**src/rtl/reg_write_sequencer.sv**
```systemverilog
// Register-file write-port owner: a 31-cycle init sweep ($1..$31, $29 <- SP_INIT), then FIFO-drained writebacks.
// Build macro WB_BYPASS_EN: in RUN, a request arriving at an empty FIFO skips it (latency 1).
module reg_write_sequencer #(
    parameter int          DEPTH   = 4,
    parameter logic [31:0] SP_INIT = 32'h7FFF_EFFC,
    parameter int          CW      = 3
) (
    input  logic          Clock,
    input  logic          reset,
    input  logic          WB_Valid,
    output logic          WB_Ready,
    input  logic [4:0]    WB_Reg,
    input  logic [31:0]   WB_Data,
    output logic [4:0]    Write_Reg,
    output logic [31:0]   Write_Data,
    output logic          Reg_Write,
    output logic          Init_Done,
    output logic [CW-1:0] Fifo_Count
);
    localparam int            PW       = (DEPTH > 1) ? $clog2(DEPTH) : 1;
    localparam logic [CW-1:0] FULL     = CW'(DEPTH);
    localparam logic [4:0]    SP_REG   = 5'd29;
    localparam logic [4:0]    LAST_REG = 5'd31;

    typedef enum logic {S_INIT, S_RUN} state_t;

    typedef struct packed {
        logic [4:0]  rg;
        logic [31:0] data;
    } wb_req_t;

    state_t        state_q;
    logic [4:0]    idx_q;
    wb_req_t       mem_q [DEPTH];
    logic [PW-1:0] wr_ptr_q;
    logic [PW-1:0] rd_ptr_q;
    logic [CW-1:0] count_q;
    logic [CW-1:0] count_d;
    logic [4:0]    write_reg_q;
    logic [31:0]   write_data_q;
    logic          reg_write_q;
    logic          init_done_q;

    logic    accept;
    logic    pop;
    logic    bypass;
    logic    fifo_push;
    wb_req_t head;

    // NOTE: every signal driven here gets a value on every path (count_d is defaulted first), so no latch is inferred.
    always_comb begin
        WB_Ready  = (count_q < FULL) && !reset;
        accept    = WB_Valid && WB_Ready;
        pop       = (state_q == S_RUN) && (count_q != '0);
`ifdef WB_BYPASS_EN
        bypass    = accept && (state_q == S_RUN) && (count_q == '0);
`else
        bypass    = 1'b0;
`endif
        fifo_push = accept && !bypass;
        head      = mem_q[rd_ptr_q];
        count_d   = count_q;
        if (fifo_push && !pop) begin
            count_d = count_q + CW'(1);
        end else if (pop && !fifo_push) begin
            count_d = count_q - CW'(1);
        end
    end

    // NOTE: FIFO storage is deliberately not reset; an entry is only read after it has been written.
    always_ff @(posedge Clock) begin
        if (fifo_push) begin
            mem_q[wr_ptr_q] <= '{rg: WB_Reg, data: WB_Data};
        end
    end

    // NOTE: all state here uses non-blocking assignments so every register samples pre-edge values.
    always_ff @(posedge Clock) begin
        if (reset) begin
            state_q      <= S_INIT;
            idx_q        <= 5'd1;
            wr_ptr_q     <= '0;
            rd_ptr_q     <= '0;
            count_q      <= '0;
            reg_write_q  <= 1'b0;
            write_reg_q  <= '0;
            write_data_q <= '0;
            init_done_q  <= 1'b0;
        end else begin
            count_q <= count_d;
            if (fifo_push) begin
                wr_ptr_q <= wr_ptr_q + PW'(1);
            end
            if (pop) begin
                rd_ptr_q <= rd_ptr_q + PW'(1);
            end
            reg_write_q <= 1'b0;
            case (state_q)
                S_INIT: begin
                    reg_write_q  <= 1'b1;
                    write_reg_q  <= idx_q;
                    write_data_q <= (idx_q == SP_REG) ? SP_INIT : '0;
                    if (idx_q == LAST_REG) begin
                        state_q <= S_RUN;
                    end else begin
                        idx_q <= idx_q + 5'd1;
                    end
                end
                S_RUN: begin
                    init_done_q <= 1'b1;
                    // $0 entries are consumed but leave the write port idle and holding.
                    if (pop) begin
                        if (head.rg != '0) begin
                            reg_write_q  <= 1'b1;
                            write_reg_q  <= head.rg;
                            write_data_q <= head.data;
                        end
                    end else if (bypass && (WB_Reg != '0)) begin
                        reg_write_q  <= 1'b1;
                        write_reg_q  <= WB_Reg;
                        write_data_q <= WB_Data;
                    end
                end
                default: state_q <= S_INIT;
            endcase
        end
    end

    assign Write_Reg  = write_reg_q;
    assign Write_Data = write_data_q;
    assign Reg_Write  = reg_write_q;
    assign Init_Done  = init_done_q;
    assign Fifo_Count = count_q;

endmodule
```
**config.mk**
```make
export PLATFORM = asap7
export DESIGN_NAME = reg_write_sequencer
export DESIGN_NICKNAME = d
export VERILOG_FILES = /design/src/rtl/reg_write_sequencer.sv
export SDC_FILE = /design/constraint.sdc
export NUM_CORES = 1
export LEC_CHECK = 0
export ABC_AREA = 1
export BUFFER_PORTS_ARGS = -buffer_cell BUFx2_ASAP7_75t_R
export CAP_MARGIN = 30
export CORE_ASPECT_RATIO = 2
export CORE_MARGIN = 2.5
export CORE_UTILIZATION = 40
export CORNER = BC
export DETAILED_ROUTE_END_ITERATION = 12
export PLACE_DENSITY_LB_ADDON = 0.1
export SLEW_MARGIN = 20
export SYNTH_ARGS = -nofsm -noshare
export SYNTH_HDL_FRONTEND = slang
export SYNTH_SLANG_ARGS = --single-unit
export TNS_END_PERCENT = 50
```
**constraint.sdc**
```tcl
# times in ps, capacitances in fF
create_clock -name Clock -period 230 [get_ports Clock]
set_input_delay 23 -clock Clock [delete_from_list [all_inputs] [get_ports Clock]]
set_output_delay 23 -clock Clock [all_outputs]
set_load 2 [all_outputs]
```
==> impl_metrics.toml, run 1 <==
[setup_path]
cp_data_arrival_time_ps = 273
ff2ff_path_depth = 8
r2r_slack_ps = 6
r2r-end = "Write_Data[13]"
cp-end-kind = "register"
worst-setup-path-type = "register to register"
cp-start-kind = "register"
path_max_fanout = 29
cp.required_ps = 279

[timing]
tightest_slew_ps = 110.4
min_period_ps = 223.6
skew_ps = 7.147
min_period_over_period_pct = 97.24
slew_violations = 0
tns_ps = 0
timing.fmax_ghz = 4.471
max_slew_margin_pct = 65.50
hold_viol = 0
rsz0062_at_grt = "no"
setup_violations = 0
hold_ws_ps = 0.7401

[clock_network]
cts_buffer_depth = 3
cts_sinks = 202
clk_latency_ps = 63
h-tree-depth = 1
clk_pin_slew_ps = 17
cts_tree = "done"
cts-root-buf = "BUFx8"
cts-buffers-inserted = 12

[status]
status = "completed"

[floorplan]
chipWidth_um = 18.04
die-area_sq_um = 560.8
io-pin-count = 83
dieHeight_um = 31.08
rows = 95
start_util_pct = 40.93
coreArea_sq_um = 332.4

[finish]
num_antenna_cells = 0
final_util_pct = 47.64
layout.cells.non_filler = 1409
area_delta_synth_final_pct = 16.39
nets = 1254
drive_gt1_share_pct = 32.49

[synth]
async_flop_share_pct = 0
synth_seq_cells = 202
synth_area_sq_um = 136.1
synthTopCellsByCount = "DFFHQNx1 (202), AO21x1 (186), NOR2x1 (174)"
yosysMostFrequentCell = "DFFHQNx1"
ys_types = 30
synth_top_cell_by_area = "DFFHQNx1"
syn_inst = 1040
yosys_warnings = 1
syn_nets = 1081
synth_seq_area_share_pct = 43.29
synth_area_leaders = "DFFHQNx1 (43%), AO21x1 (12%), NOR2x1 (11%)"
synthFlopType = "DFFHQNx1"
syn_avg_cell_area_sq_um = 0.1308
yosys.area.top_type_share_pct = 43.29

[power_and_ir_drop]
power.density_nw_per_um2 = 24130
leakagePower_nw = 103.8
total_power_mw = 3.822
ir_drop_uv = 6579

[placed_design]
dp_hpwl_um = 2039
numPlacedInstances = 1273
routabilityCongestion = 0.5288
numPortBuffers = 82

[grt]
grt.overflow.total = 0
grt_first_pass_wirelength_um = 4614
track_usage_pct = 6.361
grt_max_degree = 45
grt_pass1_vias = 8490

[routing]
first_pass_iters = 4
drtIter0Drc = 124
vias = 8968
viasPerCell = 6.365
routed_wl_um = 3016
wire_per_inst_um = 2.141
drtAntennaViolNets = 0
drc = 0

[run]
cap_violations = 0

[hold_path]
hold_class = "primary input to register"
min_delay_worst_endpoint = "mem_q[3][10]"
min_path_cells = 4
hp-start = "WB_Data[10]"
kinds of logic after synthesis:
| family | synth area share, % |
|---|---|
| adder cells (fa/ha/maj) | 0.1500 |
| AND/OR/NAND/NOR | 19.00 |
| AO/OA/AOI/OAI | 29.64 |
| buffers and inverters | 7.693 |
| flip-flops | 43.29 |
| XOR/XNOR | 0.2357 |
through the flow:
stage               setup slack (ps)  area, sq um
global placement               7.796        145.0
finish                         6.356        158.4
detailed placement             5.914        145.0
CTS                            4.686        156.9
floorplan                      7.370        136.1
global route                  0.5602        158.4
worst max-delay path by stage:
stage,endpoint,slack (ps)
floorplan,Write_Data[10],7
CTS,Write_Data[7],5
global placement,Write_Data[7],8
global route,Write_Data[8],0.6
finish,Write_Data[13],6
detailed placement,Write_Data[9],6
cell type report:
type	count	area (sq um)
Multi-Input combinational cell	689	66.76
Clock inverter	2	0.4228
Tap cell	190	5.540
Inverter	68	3.178
Clock buffer	18	4.301
Fill cell	1793	174.0
Timing Repair Buffer	239	19.20
Timing Repair inverter	1	0.05832
Sequential cell	202	58.92
placed cells by master (no fill, tap or decap), types with 8 or more instances in the layout:
cell,count
OR2x2,28
AO21x1,186
BUFx16f,10
AOI21x1,75
OA21x2,90
INVx1,63
BUFx3,38
BUFx6f,15
DFFHQNx1,201
NAND3x1,9
NAND2x1,49
BUFx2,188
NOR2x1,174
OAI21x1,45
AND3x1,8
critical path: stages (launching register included):
cell,delay [ps]
DFFHQNx2,55
BUFx3,26
BUFx6f,20
AND2x2,26
AO21x1,15
AO21x1,16
OAI21x1,13
OAI21x1,11
AOI21x1,10
per-layer routing:
metal  global-route usage, %  up-vias  wire length [um]
M1                         -     3763                 -
M2                     13.59     4908              1219
M3                     13.88      265              1534
M5                     1.316        0                60
M6                         0        0                 0
M7                         0        -                 0
M4                     1.848       32               201
registers in the layout, summed over array words and instances (netlist names), named ones only:
register    count
idx_q           5
rd_ptr_q        2
state_q         1
Init_Done       1
Write_Reg       5
wr_ptr_q        2
Write_Data     32
Fifo_Count      3
mem_q         148
Reg_Write       1
power breakdown:
part | total (mW) | leakage, nW | internal, mW | switching (mW)
logic | 0.780 | 69.2 | 0.469 | 0.312
clock network | 1.01 | 4.38 | 0.521 | 0.485
registers | 2.04 | 30.3 | 1.82 | 0.212
what timing repair did:
item,4_1_cts,5_1_grt
setup buffers,0,11
hold endpoints to repair,160,6
setup endpoints to repair,0,21
resized for setup,0,3
hold buffers,99,4
Power figures use the tool's default switching activity.
==> run 2: changes to the inputs <==
- REMOVE_ABC_BUFFERS: not set -> 1
==> run 2 against run 1 <==
Compared with the run above:
- core utilization is 0.25 points lower
- flip-flop and latch count is the same
- non-clock buffer count down 9
- sequential share of layout area rose by 0.20 points
- first-iteration DRC count decreased by 6.5%
- routed wire length down 1.1%
- cell count fell by 0.71%
- clock skew is 0.11 ps higher
- global-route usage is essentially flat
==> impl_metrics.toml, run 2 (synthesized netlist as in run 1, its figures left out) <==
[finish]
layout.cells.non_filler = 1399
largest_reg_flops = 148
design_area_sq_um = 157.6
top_register = "mem_q"
mostFrequentLayoutCells = "BUFx2 (202), DFFHQNx1 (201), AO21x1 (186)"
nets = 1244
final_util_pct = 47.39
area_delta_synth_final_pct = 15.78
drive_gt1_share_pct = 32.01
layout_commonest_cell = "BUFx2"
num_antenna_cells = 0

[timing]
max_slew_margin_pct = 61.50
skew_ps = 7.262
setup_violations = 0
tightest_slew_ps = 123.2
hold_viol = 0
timing.fmax_ghz = 4.402
slew_violations = 0
rsz0062_at_grt = "yes"
setup_ws_ps = 2.805
min_period_ps = 227.2
min_period_over_period_pct = 98.78

[placed_design]
routabilityCongestion = 0.5277
numPortBuffers = 82
pre_cts_slack_ps = 9.444
placed_area_sq_um = 143.8
numPlacedInstances = 1260
dp_hpwl_um = 1918

[setup_path]
r2r_slack_ps = 3
cp-end-kind = "register"
cp-start-kind = "register"
path_cells = "INVx5 > NOR2x1 > NOR2x1 > NOR2x2 > NOR2x1 > NAND2x1 > OAI21x1 > BUFx10 > AOI21x1 > AOI21x1"
path_common_cell = "NOR2x1"
critPathMaxStageDelay_ps = 56
path_max_fanout = 22
cp_slowest_cell = "DFFHQNx2"
worst-setup-path-type = "register to register"
cp.required_ps = 280
cp_data_arrival_time_ps = 277

[power_and_ir_drop]
ir_drop_uv = 6567
seqPwrFrac_pct = 53.4
power_frac_comb_pct = 20.4
pwr-share-clk_pct = 26.2
leakagePower_nw = 102.1
switching_share_pct = 26.27
total_power_mw = 3.819
p_int_mw = 2.816
p_switching_mw = 1.003
power.density_nw_per_um2 = 24240

[grt]
grt_max_degree = 61
grt_pass1_vias = 8448
grt.overflow.total = 0
track_usage_pct = 6.327
grt_first_pass_wirelength_um = 4566

[routing]
drc = 0
route.m3.wl_um = 1497
drtAntennaViolNets = 0
viasPerCell = 6.462
wl_m4_um = 219
vias = 9041
first_pass_iters = 3
wire_per_inst_um = 2.133
drtIter0Drc = 116
m2Wirelength_um = 1209
routed_wl_um = 2984

[status]
status = "completed"

[floorplan]
dieHeight_um = 31.08
io-pin-count = 83
chipWidth_um = 18.04
start_util_pct = 40.93
coreArea_sq_um = 332.4
rows = 95
die-area_sq_um = 560.8

[clock_network]
h-tree-depth = 1
cts_buffer_depth = 3
clk_pin_slew_ps = 17
cts-root-buf = "BUFx8"
cts-buffers-inserted = 12
cts_sinks = 202
clk_latency_ps = 63
cts_tree = "done"

[hold_path]
hold_class = "primary input to register"

[run]
cap_violations = 0
run 2: cell type report:
| type | count | area [sq um] |
|---|---|---|
| Tap cell | 190 | 5.540 |
| Fill cell | 1760 | 174.9 |
| Clock buffer | 19 | 4.374 |
| Inverter | 68 | 3.178 |
| Sequential cell | 202 | 58.92 |
| Multi-Input combinational cell | 689 | 66.82 |
| Timing Repair Buffer | 230 | 18.34 |
| Clock inverter | 1 | 0.3791 |
run 2: timing repair:
action                                  in CTS  in global routing
setup buffers                                0                  3
hold buffers                               103                 13
endpoints found under the setup margin       0                 14
endpoints found under the hold margin      158                 30
resized for setup                            0                  4
run 2: power by group through the flow:
stage               clock network, mW  registers [mW]  logic, mW
floorplan                           0            2.06      0.650
global placement                    0            2.09      0.713
detailed placement                  0            2.08      0.716
CTS                              1.02            2.04      0.776
global route                     1.06            2.05      0.819
finish                           1.00            2.04      0.779
run 2: worst paths after layout:
| kind | cells past startpoint | to | start |
|---|---|---|---|
| min reg2reg | 1 | Write_Data[12] | Write_Data[12] |
| max | 10 | Write_Data[7] | register |
| max reg2reg | 10 | Write_Data[7] | register |
| min | 4 | mem_q[1][10] | WB_Data[10] |
run 2: per-stage QoR:
stage	setup TNS (ps)	hold slack (ps)
2_1_floorplan	-35368	17.73
3_3_place_gp	0	36.18
3_5_place_dp	0	36.23
4_1_cts	0	0.04627
5_1_grt	-38.09	0.1098
6_report	0	2.364
run 2: per-layer routing:
| layer | up-vias | global-route usage, % | part of all wire (%) |
|---|---|---|---|
| M5 | 0 | 1.225 | 1.9 |
| M3 | 317 | 13.67 | 50 |
| M6 | 0 | 0 | 0 |
| M7 | - | 0 | 0 |
| M1 | 3743 | - | - |
| M2 | 4944 | 13.75 | 41 |
| M4 | 37 | 1.841 | 7.3 |
run 2: worst max-delay path, delay by kind of cell (launching register included):
| family | cells | cell delay [ps] |
|---|---|---|
| and+or+nand+nor | 5 | 57 |
| DFF | 1 | 56 |
| buffers and inverters | 2 | 42 |
| AOI/OAI and AO/OA | 3 | 39 |
==> run 3: changes to the inputs <==
- REMOVE_ABC_BUFFERS: 1 -> not set
- clock period: 230 -> 211 ps (I/O delays scaled with it)
==> run 3 against run 2 <==
Compared with the run above:
- the flow now finishes with violations (negative setup slack)
- critical path type unchanged
- sequential share of layout area shrank 1.3 points
- sequential power up 9%
- register-to-register slack worse by 3 ps
- clock skew is 0.47 ps lower
- total power is 11% higher
- setup slack got worse by 3.2 ps
- core utilization rose by 1.6 points
- die area is the same
- critical endpoint is now Write_Data[23]
- flip-flop and latch count did not move
- non-clock buffer count rose by 61
==> impl_metrics.toml, run 3 (synthesized netlist as in run 1, its figures left out) <==
[timing]
rsz0062_at_grt = "yes"
max_slew_margin_pct = 65.77
min_period_over_period_pct = 100.2
timing.fmax_ghz = 4.731
slew_violations = 0
skew_ps = 6.791
tightest_slew_ps = 109.5
min_period_ps = 211.4
hold_ws_ps = 6.215
hold_viol = 0
tns_ps = -0.5620
setup_violations = 2
setup_ws_ps = -0.3686

[clock_network]
cts_sinks = 202
cts_buffer_depth = 3
h-tree-depth = 1
cts-root-buf = "BUFx8"
clk_latency_ps = 63
cts_tree = "done"
clk_pin_slew_ps = 15
cts-buffers-inserted = 12

[routing]
drtIter0Drc = 176
viasPerCell = 6.376
first_pass_iters = 4
vias = 9302
wire_per_inst_um = 2.124
routed_wl_um = 3099
drc = 0
route.m3.wl_um = 1659
m2Wirelength_um = 1197
wl_m4_um = 183
drtAntennaViolNets = 0

[finish]
drive_gt1_share_pct = 35.30
mostFrequentLayoutCells = "BUFx2 (228), DFFHQNx1 (201), AO21x1 (186)"
final_util_pct = 49.04
num_antenna_cells = 0
largest_reg_flops = 148
area_delta_synth_final_pct = 19.80
layout.cells.non_filler = 1459
top_register = "mem_q"
layout_commonest_cell = "BUFx2"
nets = 1305

[setup_path]
worst-setup-path-type = "register to register"
cp-end-kind = "register"
cp_data_arrival_time_ps = 261
critPathMaxStageDelay_ps = 50
path_max_fanout = 8
cp.required_ps = 261
path_cells = "BUFx3 > OAI21x1 > NOR2x1 > NOR2x2 > NOR2x1 > NAND2x1 > OAI21x1 > BUFx6f > BUFx4f > AOI21x1 > AOI21x1"
cp-start-kind = "register"
cp_slowest_cell = "DFFHQNx2"

[status]
violations = "negative setup slack"
status = "complete, but fails checks"

[power_and_ir_drop]
leakagePower_nw = 108.3
power.density_nw_per_um2 = 26100
ir_drop_uv = 7667

[hold_path]
hold_class = "primary input to register"

[grt]
grt_first_pass_wirelength_um = 4761
grt_pass1_vias = 8906
grt.overflow.total = 0
top_usage_layer = "M3"
m3_usage_pct = 14.94
grt_max_degree = 45
m2_usage_pct = 13.49
track_usage_pct = 6.545
m4_usage_pct = 1.736

[floorplan]
die-area_sq_um = 560.8
start_util_pct = 40.93
chipWidth_um = 18.04
io-pin-count = 83
dieHeight_um = 31.08
coreArea_sq_um = 332.4
rows = 95

[placed_design]
dp_hpwl_um = 2109
pre_cts_slack_ps = 1.642
numPlacedInstances = 1289
routabilityCongestion = 0.5352
numPortBuffers = 82

[run]
cap_violations = 0
==> run 3: changes by cell type in the layout (fill, tap and decap cells not counted), sizes merged <==
cell  change
BUF      +59
INV       +1
==> run 3: stage by stage <==
step	power, mW	cell area [sq um]
after floorplan	2.962	136.1
after global placement	3.070	146.7
after detailed placement	3.072	146.7
after CTS	4.274	161.6
after global routing	4.374	163.0
final	4.255	163.0
==> run 3: timing repair <==
item,CTS,global route
setup buffers,0,3
gates resized for setup,0,9
endpoints found under the hold margin,158,9
setup endpoints to repair,0,32
hold buffers,138,6
==> run 3: where the power goes <==
| group | switching [mW] | internal (mW) |
|---|---|---|
| clock network | 0.529 | 0.589 |
| logic | 0.358 | 0.559 |
| registers | 0.233 | 1.99 |
| total | 1.12 | 3.14 |
==> run 3: final timing paths <==
path,cells past startpoint,startpoint,slack [ps],end
max reg2reg,11,register,-0.4,Write_Data[23]
max,11,register,-0.4,Write_Data[23]
min,4,reset,6,Write_Data[31]
min reg2reg,1,Write_Data[12],37,Write_Data[12]
==> run 3: worst max-delay path, delay by kind of cell, from the launching register on <==
family          cells  cell delay, ps
compound gates      4              42
flops               1              50
simple gates        4              43
buf+inv             3              62
==> run 3: final cells by class <==
class                           instances  area (sq um)
Clock buffer                           17         4.389
Inverter                               68         3.164
Tap cell                              190         5.540
Fill cell                            1786         169.4
Sequential cell                       202         58.92
Clock inverter                          2        0.4520
Multi-Input combinational cell        689         66.83
Timing Repair Buffer                  291         23.72
==> run 3: routing by layer <==
metal	up-vias	share of wire (%)
M1	3864	-
M2	5133	39
M3	264	54
M4	39	5.9
M5	2	1.8
M6	0	0.097
M7	-	0
